--- src/rtl/mux_scan_serializer_if.sv ---
// rtl/mux_scan_serializer_if.sv - word-in / bit-out handshake bundle for mux_scan_serializer
//
// Purpose: groups the parallel input port and the serial output port of the
// serializer so producer/consumer and serializer connect through one handle.
//
// Signals:
//   in_valid   producer -> serializer   in_data is valid
//   in_ready   serializer -> producer   serializer can take a word
//   in_data    producer -> serializer   WIDTH-bit parallel word
//   out_valid  serializer -> consumer   out_bit is valid
//   out_ready  consumer -> serializer   consumer takes out_bit this cycle
//   out_bit    serializer -> consumer   current serial bit
//   out_last   serializer -> consumer   marks the final bit of the word
//
// Modports:
//   master  producer/consumer side (drives in_valid, in_data, out_ready)
//   slave   serializer side
interface mux_scan_serializer_if #(
  parameter int WIDTH = 64
);
  logic             in_valid;
  logic             in_ready;
  logic [WIDTH-1:0] in_data;
  logic             out_valid;
  logic             out_ready;
  logic             out_bit;
  logic             out_last;

  modport master (
    output in_valid, in_data, out_ready,
    input  in_ready, out_valid, out_bit, out_last
  );

  modport slave (
    input  in_valid, in_data, out_ready,
    output in_ready, out_valid, out_bit, out_last
  );
endinterface

--- src/rtl/mux_scan_serializer.sv ---
// rtl/mux_scan_serializer.sv - parallel-to-serial converter driving a WIDTH:1 bit mux select
//
// Purpose: latches one WIDTH-bit word, then walks the mux select from 0 to
// WIDTH-1 emitting one bit per accepted serial beat, LSB first.
//
// muxer64 ports:
//   in_i   WIDTH  mux data inputs
//   sel_i  SEL_W  select
//   q_o    1      in_i[sel_i]
//
// mux_scan_serializer ports:
//   clk    1      rising-edge clock
//   rst_n  1      asynchronous active-low reset
//   flush  1      synchronous abort back to IDLE (word_q kept)
//   bus    slave  in_valid/in_ready/in_data, out_valid/out_ready/out_bit/out_last
//   sel    SEL_W  current mux select (debug/checking)
//   busy   1      high while shifting a word out

module muxer64 #(
  parameter int WIDTH = 64,
  parameter int SEL_W = $clog2(WIDTH)
) (
  input  logic [WIDTH-1:0] in_i,
  input  logic [SEL_W-1:0] sel_i,
  output logic             q_o
);
  assign q_o = in_i[sel_i];
endmodule

module mux_scan_serializer #(
  parameter int WIDTH = 64,
  parameter int SEL_W = $clog2(WIDTH)
) (
  input  logic                        clk,
  input  logic                        rst_n,
  input  logic                        flush,
  mux_scan_serializer_if.slave        bus,
  output logic [SEL_W-1:0]            sel,
  output logic                        busy
);

  typedef enum logic {
    IDLE  = 1'b0,
    SHIFT = 1'b1
  } state_e;

  // Terminal count compared explicitly so the counter never relies on wrap.
  localparam logic [SEL_W-1:0] LAST_SEL = SEL_W'(WIDTH - 1);

  state_e           state_q, state_d;
  logic [SEL_W-1:0] sel_q, sel_d;
  logic [WIDTH-1:0] word_q, word_d;

  logic in_fire;
  logic beat;

  always_ff @(posedge clk or negedge rst_n) begin
    if (!rst_n) begin
      state_q <= IDLE;
      sel_q   <= '0;
      word_q  <= '0;
    end else begin
      state_q <= state_d;
      sel_q   <= sel_d;
      word_q  <= word_d;
    end
  end

  // Handshake outputs depend on the registered state only, so an async
  // reset forces them to their idle values without a clock edge.
  assign bus.in_ready  = (state_q == IDLE);
  assign bus.out_valid = (state_q == SHIFT);
  assign bus.out_last  = (state_q == SHIFT) && (sel_q == LAST_SEL);
  assign busy          = (state_q == SHIFT);
  assign sel           = sel_q;

  assign in_fire = bus.in_valid && bus.in_ready;
  assign beat    = bus.out_valid && bus.out_ready;

  always_comb begin
    state_d = state_q;
    sel_d   = sel_q;
    word_d  = word_q;

    // flush wins over both a beat and an input accept; word_q is left alone.
    if (flush) begin
      state_d = IDLE;
      sel_d   = '0;
    end else begin
      unique case (state_q)
        IDLE: begin
          if (in_fire) begin
            word_d  = bus.in_data;
            sel_d   = '0;
            state_d = SHIFT;
          end
        end
        SHIFT: begin
          if (beat) begin
            if (sel_q == LAST_SEL) begin
              sel_d   = '0;
              state_d = IDLE;
            end else begin
              sel_d = sel_q + SEL_W'(1);
            end
          end
        end
        default: begin
          state_d = IDLE;
          sel_d   = '0;
        end
      endcase
    end
  end

  muxer64 #(
    .WIDTH (WIDTH),
    .SEL_W (SEL_W)
  ) u_mux (
    .in_i  (word_q),
    .sel_i (sel_q),
    .q_o   (bus.out_bit)
  );

endmodule
--- src/flat_wrapper.sv ---
// flat-port wrapper written by rule: the top's interface ports become plain ports
module mux_scan_serializer_flat 
#(
  parameter int WIDTH = 64,
  parameter int SEL_W = $clog2(WIDTH)
)
  (clk, rst_n, flush, sel, busy, bus_in_valid, bus_in_data, bus_out_ready, bus_in_ready, bus_out_valid, bus_out_bit, bus_out_last);
  mux_scan_serializer_if #(.WIDTH(WIDTH)) bus_i ();
  input  logic clk;
  input  logic rst_n;
  input  logic flush;
  output logic [SEL_W-1:0] sel;
  output logic busy;
  input wire logic [$bits(bus_i.in_valid)-1:0] bus_in_valid;
  input wire logic [$bits(bus_i.in_data)-1:0] bus_in_data;
  input wire logic [$bits(bus_i.out_ready)-1:0] bus_out_ready;
  output wire logic [$bits(bus_i.in_ready)-1:0] bus_in_ready;
  output wire logic [$bits(bus_i.out_valid)-1:0] bus_out_valid;
  output wire logic [$bits(bus_i.out_bit)-1:0] bus_out_bit;
  output wire logic [$bits(bus_i.out_last)-1:0] bus_out_last;
  assign bus_i.in_valid = bus_in_valid;
  assign bus_i.in_data = bus_in_data;
  assign bus_i.out_ready = bus_out_ready;
  assign bus_in_ready = bus_i.in_ready;
  assign bus_out_valid = bus_i.out_valid;
  assign bus_out_bit = bus_i.out_bit;
  assign bus_out_last = bus_i.out_last;
  mux_scan_serializer #(.WIDTH(WIDTH), .SEL_W(SEL_W)) u_core (.clk(clk), .rst_n(rst_n), .flush(flush), .bus(bus_i), .sel(sel), .busy(busy));
endmodule
--- config.mk ---
export PLATFORM = ihp-sg13g2
export DESIGN_NAME = mux_scan_serializer_flat
export DESIGN_NICKNAME = d
export VERILOG_FILES = /design/src/rtl/mux_scan_serializer_if.sv /design/src/rtl/mux_scan_serializer.sv /design/src/flat_wrapper.sv
export SDC_FILE = /design/constraint.sdc
export NUM_CORES = 1
export LEC_CHECK = 0
export BUFFER_PORTS_ARGS = -buffer_cell sg13g2_buf_2
export CORE_MARGIN = 20
export CORE_UTILIZATION = 27
export DETAILED_ROUTE_END_ITERATION = 8
export GPL_TIMING_DRIVEN = 0
export PLACE_DENSITY = 0.55
export SETUP_SLACK_MARGIN = 0.05
export SYNTH_ARGS = -nofsm -noshare
export SYNTH_HDL_FRONTEND = slang
export SYNTH_SLANG_ARGS = --single-unit
--- constraint.sdc ---
create_clock -name clk -period 2.4 [get_ports clk]
set_clock_uncertainty 0.1 [all_clocks]
set_input_delay 0.24 -clock clk [delete_from_list [all_inputs] [get_ports clk]]
set_output_delay 0.24 -clock clk [all_outputs]
set_load 0.03 [all_outputs]
==> results of run 1 <==
flip-flops by register name (all words and copies together), names as in the netlist:
signal,flops
u_core.bus.out_valid,1
u_core.sel,6
u_core.word_q,64
path summary, 6_finish.rpt:
check	startpoint	to	slack, ps	depth (start not counted)
worst max-delay path	u_core.sel[0]	bus_out_bit	220	10
worst min-delay path	bus_in_data[41]	u_core.word_q[41]	30	2
worst max register to register	u_core.bus.out_valid	u_core.word_q[51]	540	8
worst min register to register	u_core.word_q[50]	u_core.word_q[50]	210	1
max in group asynchronous	rst_n	u_core.word_q[32]	1390	5
min in group asynchronous	rst_n	u_core.word_q[39]	310	3
routing by layer:
layer   routed length [um]  GRT usage  vias to the layer above
Metal3                6500     0.0879                       20
Metal2                7130      0.119                      998
Metal4                  71          0                        0
Metal1                   -          -                     1247
Metal5                   0          0                        -
logic make-up after synthesis:
logic type                count (synthesis)  share of synthesized area
AOI/OAI and AO/OA                        11                     0.0190
xor gates and xnor gates                  6                     0.0136
buffers and inverters                    20                     0.0649
DFF                                      71                      0.543
muxes                                    89                      0.274
and+or+nand+nor                          57                     0.0850
worst max-delay path: stages, from the launching register on:
cell and delay, ps:
dfrbpq_1 230, buf_16 100, buf_2 170, buf_16 120, buf_2 170, mux4_1 210
nand2_1 60, o21ai_1 50, nor3_1 60, nor4_2 190, buf_2 170
power by group:
group	switching [mW]	total [mW]	internal [mW]
combinational	0.144	0.406	0.262
sequential	0.0745	1.96	1.88
clock	0.420	1.43	1.01
placed cells by master, fill, tap and decap left out, types with 4 or more instances in the layout:
cell type	synthesis	layout
buf_1	1	24
buf_8	9	10
nor2b_1	4	4
nor3_1	5	5
a22oi_1	4	4
buf_2	1	83
nand3_1	10	10
nand2_1	8	8
xnor2_1	4	4
dfrbpq_1	71	71
mux4_1	7	7
mux2_1	81	81
buf_16	3	19
nor2_1	9	9
inv_1	4	13
cell type report:
cell class	instances	area, um2	share of cell area
flip-flops and latches	71	3480	0.428
clock inverters	9	49.0	0.00603
repair buffers	106	927	0.114
inverters	4	21.8	0.00268
clock buffers	17	749	0.0922
plain buffers	16	394	0.0484
multi-input cells	163	2510	0.309
timing repair:
action | 4_1_cts | 5_1_grt
resized for setup | 3 | 0
hold buffers | 1 | 0
setup buffers | 0 | 0
hold endpoints to repair | 1 | 0
setup endpoints to repair | 1 | 0
stage by stage:
step	cells	util	power, mW
detailed placement	359	0.315	2.39
global route	386	0.350	3.92
floorplan	254	-	2.23
global placement	333	0.307	2.37
finish	386	0.350	3.79
CTS	386	0.350	3.83
cell usage after synthesis (4+ instances only):
| library cell | instances | area [um2] |
|---|---|---|
| mux2_1 | 81 | 1470 |
| dfrbpq_1 | 71 | 3480 |
| nand3_1 | 10 | 90.7 |
| buf_8 | 9 | 212 |
| nor2_1 | 9 | 65.3 |
| nand2_1 | 8 | 58.1 |
| mux4_1 | 7 | 267 |
| nor3_1 | 5 | 45.4 |
| a22oi_1 | 4 | 43.4 |
| inv_1 | 4 | 21.8 |
| nor2b_1 | 4 | 36.3 |
| xnor2_1 | 4 | 58.1 |
==> results.md, run 1 <==
* # clock sinks at 71
* Ratio of cells with drive above 1 in the final layout at 0.316
* Slew @ Worst Pin at 389 ps
* Total gr overflow at 0
* Initial core utilization at 0.276
* Num CTS Buffers at 17
* Root Driver: buf_8
* Mean cell area of the mapped netlist at 25.2 um2
* PnR worst setup slack at 221 ps
* Worst Hold Class: input port to register
* Vias at 2265
* Max-cap violations at 0
* Max-fanout violation count at 1
* Largest net degree at the start of global routing at 17
* Worst-Skew Late Latency at 300 ps
* DR vias/cell at 5.87
* Worst Setup Start Kind: register
* DP Worst Slack at 219 ps
* Rel. slew slack at 0.845
* Setup CP Type: register to primary output
* Initial antenna violation count at 0
* Final layout net count at 448
* Port Buffers at 79
* Layout area overhead at 26.9%
* Post-synth cell types at 34
* Post-route cell area at 0.00813 mm2
* Sequential area share after synthesis at 0.543
* Peak supply drop at 2.97 mV
* Detail Placement HPWL at 11100 um
* Minimum clock period at 2180 ps
* Crit. End Element: primary output
* Chip Width at 194 um
* Antenna Cells at 0
* Hold WS at 34.3 ps
* Crit-path max FO at 8
* Iter 0 DRT Violations at 78
* Fmax achieved at 459 MHz
* Die area at 0.0376 mm2
* Pwr/cell area at 466 mW/mm2
* FP Rows at 40
* Post-route DRC at 0
* First-pass GRT wire length at 19900 um
* Well Taps at 0
* Synth Register Bits at 71
* Gr usage total at 0.0510
* Die H at 194 um
* Final wirelength at 13700 um
* Clock tree from TritonCTS: done
* Fillers at 1464
* Post-route clock period utilization at 0.908
* Wire per inst at 35.5 um
* Crit path required time at 2060 ps
* Unrepaired setup endpoints after global routing: false
* Failing checks: max-fanout violations
* Gate count of the mapped netlist at 254
* Vias in the first global route at 2678
* Final Hold Fails at 0
* Clock-pin slew on the worst setup and hold paths at 30 ps
* Final setup vio count at 0
* Core ar. at 0.0232 mm2
* Syn_nets at 323
* First-pass DRT Iterations at 4
* P_leak at 1010 nW
* Slew Viols, Final at 0
* Sum Neg Setup Slack at 0 ps
* Boundary Pins at 80
* Data arrival time of the worst path at 1840 ps
* Global placer's final weighted congestion at 0.514
* Synth Cell Area at 0.00640 mm2
* Main synth FF type: dfrbpq_1
* H-tree depth at 4
* Clock buffer depth at 2
* Yosys Warn Count at 1
* Antenna Nets Post-Route at 0
* Post-DP Area at 0.00731 mm2
* Run status: finished with violations
Note: power is estimated with default switching activity, not from simulation.
==> run 2: changes to the inputs <==
--- a/config.mk
+++ b/config.mk
@@ -10,7 +10,7 @@
 export CORE_UTILIZATION = 27
 export DETAILED_ROUTE_END_ITERATION = 8
 export GPL_TIMING_DRIVEN = 0
-export PLACE_DENSITY = 0.55
+export PLACE_DENSITY = 0.44
 export SETUP_SLACK_MARGIN = 0.05
 export SYNTH_ARGS = -nofsm -noshare
 export SYNTH_HDL_FRONTEND = slang
==> run 2 against run 1 <==
The run still ends with max-fanout violations unresolved; final cell count is the same; global-route usage rose by 0.098 points; core utilization unchanged; die area did not move; setup slack gained 50 ps; critical endpoint unchanged; largest cell class unchanged; largest power group unchanged.
==> results.md, run 2 (synthesis results as in run 1) <==
* Register share of total power at 0.518
* Worst r2r src: u_core.bus.out_valid
* Rel. slew slack at 0.843
* Root Driver: buf_8
* Post-route DRC at 0
* Reg-to-reg setup timing slack at 490 ps
* Max-cap violations at 0
* Die H at 194 um
* Gr usage total at 0.0520
* Reg2reg end: u_core.word_q[43]
* Worst hold stages at 2
* Initial antenna violation count at 0
* Post-route cell area at 0.00813 mm2
* Sum Neg Setup Slack at 0 ps
* Chip Width at 194 um
* CP most frequent cell: buf_2
* Final wirelength at 13800 um
* Metal3 global-route usage at 0.0893
* Num CTS Buffers at 17
* Most frequent cells in the layout: buf_2 (83), mux2_1 (81), dfrbpq_1 (71)
* DR vias/cell at 5.81
* Slowest CP cell: dfrbpq_1
* Layout area overhead at 26.9%
* Slew Viols, Final at 0
* GR Util Metal4 at 0
* Metal2 usage at 0.122
* Core ar. at 0.0232 mm2
* Clock buffer depth at 2
* Vias in the first global route at 2654
* Initial core utilization at 0.276
* Wire per inst at 35.9 um
* Number of cells on the worst reg-to-reg path at 8
* Sw Share at 0.167
* Antenna Cells at 0
* FP Rows at 40
* Run status: finished with violations
* # clock sinks at 71
* Post-DP Area at 0.00731 mm2
* Die area at 0.0376 mm2
* Slew @ Worst Pin at 394 ps
* Antenna Nets Post-Route at 0
* Detail Placement HPWL at 11000 um
* Global route hottest layer: Metal2
* Data arrival time of the worst path at 1790 ps
* Final layout net count at 448
* Layout Cells excl Fill at 386
* Unrepaired setup endpoints after global routing: false
* Internal power at 3.15 mW
* Worst Hold End: u_core.word_q[20]
* H-tree depth at 4
* Clock tree from TritonCTS: done
* Global placer's final weighted congestion at 0.509
* Clock-pin slew on the worst setup and hold paths at 30 ps
* Crit-path cells: buf_16 > buf_2 > buf_8 > buf_2 > mux4_1 > nand2_1 > nand4_1 > a221oi_1 > nor4_2 > buf_2
* Post-route clock period utilization at 0.887
* Total gr overflow at 0
* Crit-path max FO at 8
* Max-fanout violation count at 1
* Final setup vio count at 0
* Max incr delay on CP at 220 ps
* Peak supply drop at 2.47 mV
* Iter 0 DRT Violations at 47
* Minimum clock period at 2130 ps
* First-pass DRT Iterations at 4
* Worst Setup Start Kind: register
* Clock network power share at 0.376
* Reg with most FFs: u_core.word_q
* P_leak at 1010 nW
* First-pass GRT wire length at 20400 um
* Boundary Pins at 80
* Failing checks: max-fanout violations
* Switching power at 0.631 mW
* Crit path required time at 2060 ps
* Pwr/cell area at 465 mW/mm2
* Ratio of cells with drive above 1 in the final layout at 0.316
* Dpl cells at 359
* Min-delay src: bus_in_data[20]
* Crit. End Element: primary output
* Well Taps at 0
* Fmax achieved at 470 MHz
* Combinational fraction of design power at 0.107
* Final Hold Fails at 0
* Worst-Skew Late Latency at 290 ps
* Setup CP Type: register to primary output
* Vias at 2241
* Max reg flops at 64
* Largest net degree at the start of global routing at 17
* Worst Hold Class: input port to register
* Most common cell after layout, fill and taps aside: buf_2
* Fillers at 1466
* Port Buffers at 79
[run 2: cell counts in the layout (fill, tap and decap cells not counted)]
Identical to the previous run, type by type.
[run 2: per-stage QoR]
step                      worst slack (ps)  hold slack (ps)   util  power, mW
after global routing                   106             11.3  0.350       3.92
after CTS                             52.1             13.5  0.350       3.83
after floorplan                        948              193      -       2.23
after detailed placement               226              210  0.315       2.39
final                                  271             36.4  0.350       3.78
after global placement                 815              207  0.307       2.37
[run 2: final cells by class]
class	instances	area, um2	share of cell area
plain buffers	16	394	0.0484
clock buffers	17	749	0.0922
multi-input cells	163	2510	0.309
clock inverters	9	49.0	0.00603
repair buffers	106	927	0.114
inverters	4	21.8	0.00268
flip-flops and latches	71	3480	0.428
[run 2: worst max-delay path by stage]
stage	from	to	slack, ps
global placement	u_core.sel[3]	bus_out_bit	820
global route	u_core.sel[0]	bus_out_bit	110
finish	u_core.sel[0]	bus_out_bit	270
detailed placement	u_core.sel[0]	bus_out_bit	230
floorplan	u_core.sel[3]	bus_out_bit	950
CTS	u_core.sel[0]	bus_out_bit	50
[run 2: power groups by stage]
stage | Sequential (mW) | Clock [mW] | Combinational (mW)
final | 1.96 | 1.42 | 0.404
after global routing | 1.98 | 1.49 | 0.447
after CTS | 1.96 | 1.45 | 0.415
after detailed placement | 1.97 | 0 | 0.413
after global placement | 1.97 | 0 | 0.395
after floorplan | 1.95 | 0 | 0.283
[run 2: repair_timing]
| action | 4_1_cts | 5_1_grt |
|---|---|---|
| hold buffers | 1 | 0 |
| setup buffers | 0 | 0 |
| endpoints found under the setup margin | 1 | 1 |
| endpoints found under the hold margin | 2 | 0 |
| gates cloned | 0 | 0 |
| pin swaps | 0 | 0 |
| resized for setup | 1 | 2 |
[run 2: routing by layer]
| metal | wire length, um | share of wire |
|---|---|---|
| Metal2 | 7130 | 0.52 |
| Metal3 | 6680 | 0.48 |
| Metal4 | 28 | 0.0020 |
| Metal5 | 0 | 0 |
[run 2: worst max-delay path, delay by kind of cell (launching register included)]
| family | cells | cell delay (ps) |
|---|---|---|
| flops | 1 | 220 |
| mux | 1 | 190 |
| buf+inv | 5 | 680 |
| simple gates | 3 | 260 |
| compound gates | 1 | 140 |
==> run 3: changes to the inputs <==
--- a/config.mk
+++ b/config.mk
@@ -10,7 +10,8 @@
 export CORE_UTILIZATION = 27
 export DETAILED_ROUTE_END_ITERATION = 8
 export GPL_TIMING_DRIVEN = 0
-export PLACE_DENSITY = 0.44
+export PLACE_DENSITY = 0.46
+export REMOVE_ABC_BUFFERS = 1
 export SETUP_SLACK_MARGIN = 0.05
 export SYNTH_ARGS = -nofsm -noshare
 export SYNTH_HDL_FRONTEND = slang
==> constraint.sdc (replaced) <==
create_clock -name clk -period 1.95 [get_ports clk]
set_clock_uncertainty 0.1 [all_clocks]
set_input_delay 0.195 -clock clk [delete_from_list [all_inputs] [get_ports clk]]
set_output_delay 0.195 -clock clk [all_outputs]
set_load 0.03 [all_outputs]
==> run 3 against run 2 <==
The flow still finishes with violations (max-fanout violations); die area unchanged; global-route usage up 0.42 points; sequential power up 23%; via count up 11%; register-to-register slack worse by 230 ps; core utilization up 3.6 points; non-clock buffer count up 58; count of clock-buffer cells in the layout unchanged; critical path depth down 2; power up 25%; first-iteration DRC count up 36%; critical endpoint unchanged; largest power group unchanged.
==> results.md, run 3 (synthesis results as in run 1) <==
* H-tree depth at 4
* GR Util Metal4 at 0
* Number of cells on the worst reg-to-reg path at 7
* Die H at 194 um
* DP Worst Slack at -62.0 ps
* Vias in the first global route at 3052
* Fmax achieved at 563 MHz
* Slew @ Worst Pin at 260 ps
* Root Driver: buf_8
* Die area at 0.0376 mm2
* Most frequent cells in the layout: buf_2 (83), mux2_1 (81), dfrbpq_1 (68)
* Crit-path max FO at 8
* Minimum clock period at 1780 ps
* Total gr overflow at 0
* Layout area overhead at 40.1%
* P_leak at 971 nW
* Vias at 2489
* Min-delay src: bus_in_valid
* Antenna Cells at 0
* Metal2 usage at 0.129
* Max-cap violations at 0
* FP Rows at 40
* Pwr/cell area at 528 mW/mm2
* Crit. End Element: primary output
* Fillers at 1421
* Peak supply drop at 8.65 mV
* Num CTS Buffers at 17
* Max reg flops at 64
* Largest net degree at the start of global routing at 17
* Initial antenna violation count at 0
* Post-route cell area at 0.00897 mm2
* Final Hold Fails at 0
* Port Buffers at 79
* Reg with most FFs: u_core.word_q
* Final setup vio count at 0
* Metal3 global-route usage at 0.0990
* Max-fanout violation count at 1
* Well Taps at 0
* Ratio of cells with drive above 1 in the final layout at 0.268
* Reg2reg end: u_core.word_q[43]
* PnR worst setup slack at 175 ps
* Chip Width at 194 um
* Setup CP Type: register to primary output
* Metal2 wire length at 7550 um
* # clock sinks at 71
* Failing checks: max-fanout violations
* Rel. slew slack at 0.896
* Worst r2r src: u_core.bus.out_valid
* Final wirelength at 14700 um
* Clock tree from TritonCTS: done
* WL Metal4 at 29 um
* Data arrival time of the worst path at 1480 ps
* Worst Hold Class: input port to register
* Worst-Skew Late Latency at 300 ps
* Clock buffer depth at 2
* DR vias/cell at 5.61
* Worst Setup Start Kind: register
* Detail Placement HPWL at 11000 um
* Post-route DRC at 0
* Hold WS at 28.8 ps
* Antenna Nets Post-Route at 0
* Wire per inst at 33.0 um
* Unrepaired setup endpoints after global routing: true
* Metal3 wire len at 7100 um
* Global route hottest layer: Metal2
* Worst Hold End: u_core.sel[0]
* Slew Viols, Final at 0
* Boundary Pins at 80
* First-pass GRT wire length at 22300 um
* Most common cell after layout, fill and taps aside: buf_2
* Post-route clock period utilization at 0.910
* Initial core utilization at 0.276
* First-pass DRT Iterations at 4
* Core ar. at 0.0232 mm2
* Reg-to-reg setup timing slack at 260 ps
* Gr usage total at 0.0563
* Worst hold stages at 4
* Clock-pin slew on the worst setup and hold paths at 30 ps
* Crit path required time at 1650 ps
* Iter 0 DRT Violations at 64
* Global placer's final weighted congestion at 0.523
* Final layout net count at 506
* Run status: finished with violations
* Post-DP Area at 0.00698 mm2
run 3: cell count changes in the layout (fill, tap and decap cells not counted), sizes merged:
cell,before,now
buf,138,132
dlygate4sd3,1,65
run 3: layer usage:
layer,share of wire,up-vias
Metal5,0,-
Metal4,0.0020,0
Metal3,0.48,4
Metal2,0.51,1130
Metal1,-,1355
run 3: how the worst max path moves through the flow:
stage | startpoint | end | slack, ps | cells past startpoint
after floorplan | u_core.bus.out_valid | u_core.word_q[0] | -150 | 3
after global placement | bus_in_valid | u_core.word_q[32] | -580 | 4
after detailed placement | u_core.sel[2] | bus_out_bit | -60 | 8
after CTS | u_core.sel[0] | bus_out_bit | 10 | 8
after global routing | u_core.sel[2] | bus_out_bit | 50 | 8
final | u_core.sel[2] | bus_out_bit | 170 | 8
run 3: area by class of cell:
class | instances | area [um2] | area share
Timing Repair Buffer | 180 | 2160 | 0.241
Clock buffer | 17 | 749 | 0.0835
Clock inverter | 9 | 49.0 | 0.00546
Sequential cell | 71 | 3480 | 0.388
Inverter | 4 | 21.8 | 0.00243
Multi-Input combinational cell | 163 | 2510 | 0.280
run 3: power by group:
| part | total, mW | switching [mW] | internal, mW |
|---|---|---|---|
| Clock | 1.77 | 0.527 | 1.24 |
| Combinational | 0.557 | 0.185 | 0.371 |
| Sequential | 2.41 | 0.0919 | 2.32 |
run 3: metrics by stage:
stage	std cells	power (mW)	util	TNS [ps]
2_1_floorplan	238	2.73	-	-9490
6_report	444	4.73	0.386	0
3_5_place_dp	352	2.90	0.301	-167
3_3_place_gp	317	2.90	0.290	-36180
5_1_grt	444	4.91	0.386	0
4_1_cts	442	4.78	0.382	0
run 3: worst max-delay path, stage by stage (launching register included):
cell and delay [ps]:
dfrbpq_2 210, buf_8 110, buf_8 100, mux4_1 230
nand2_1 40, nand4_1 110, a221oi_1 170, nor4_2 100
buf_4 110
run 3: repair_timing:
item | CTS | global route
hold buffers | 65 | 0
setup buffers | 0 | 3
gates resized for setup | 14 | 11
hold endpoints to repair | 66 | 0
endpoints found under the setup margin | 10 | 9
pin swaps | 0 | 2
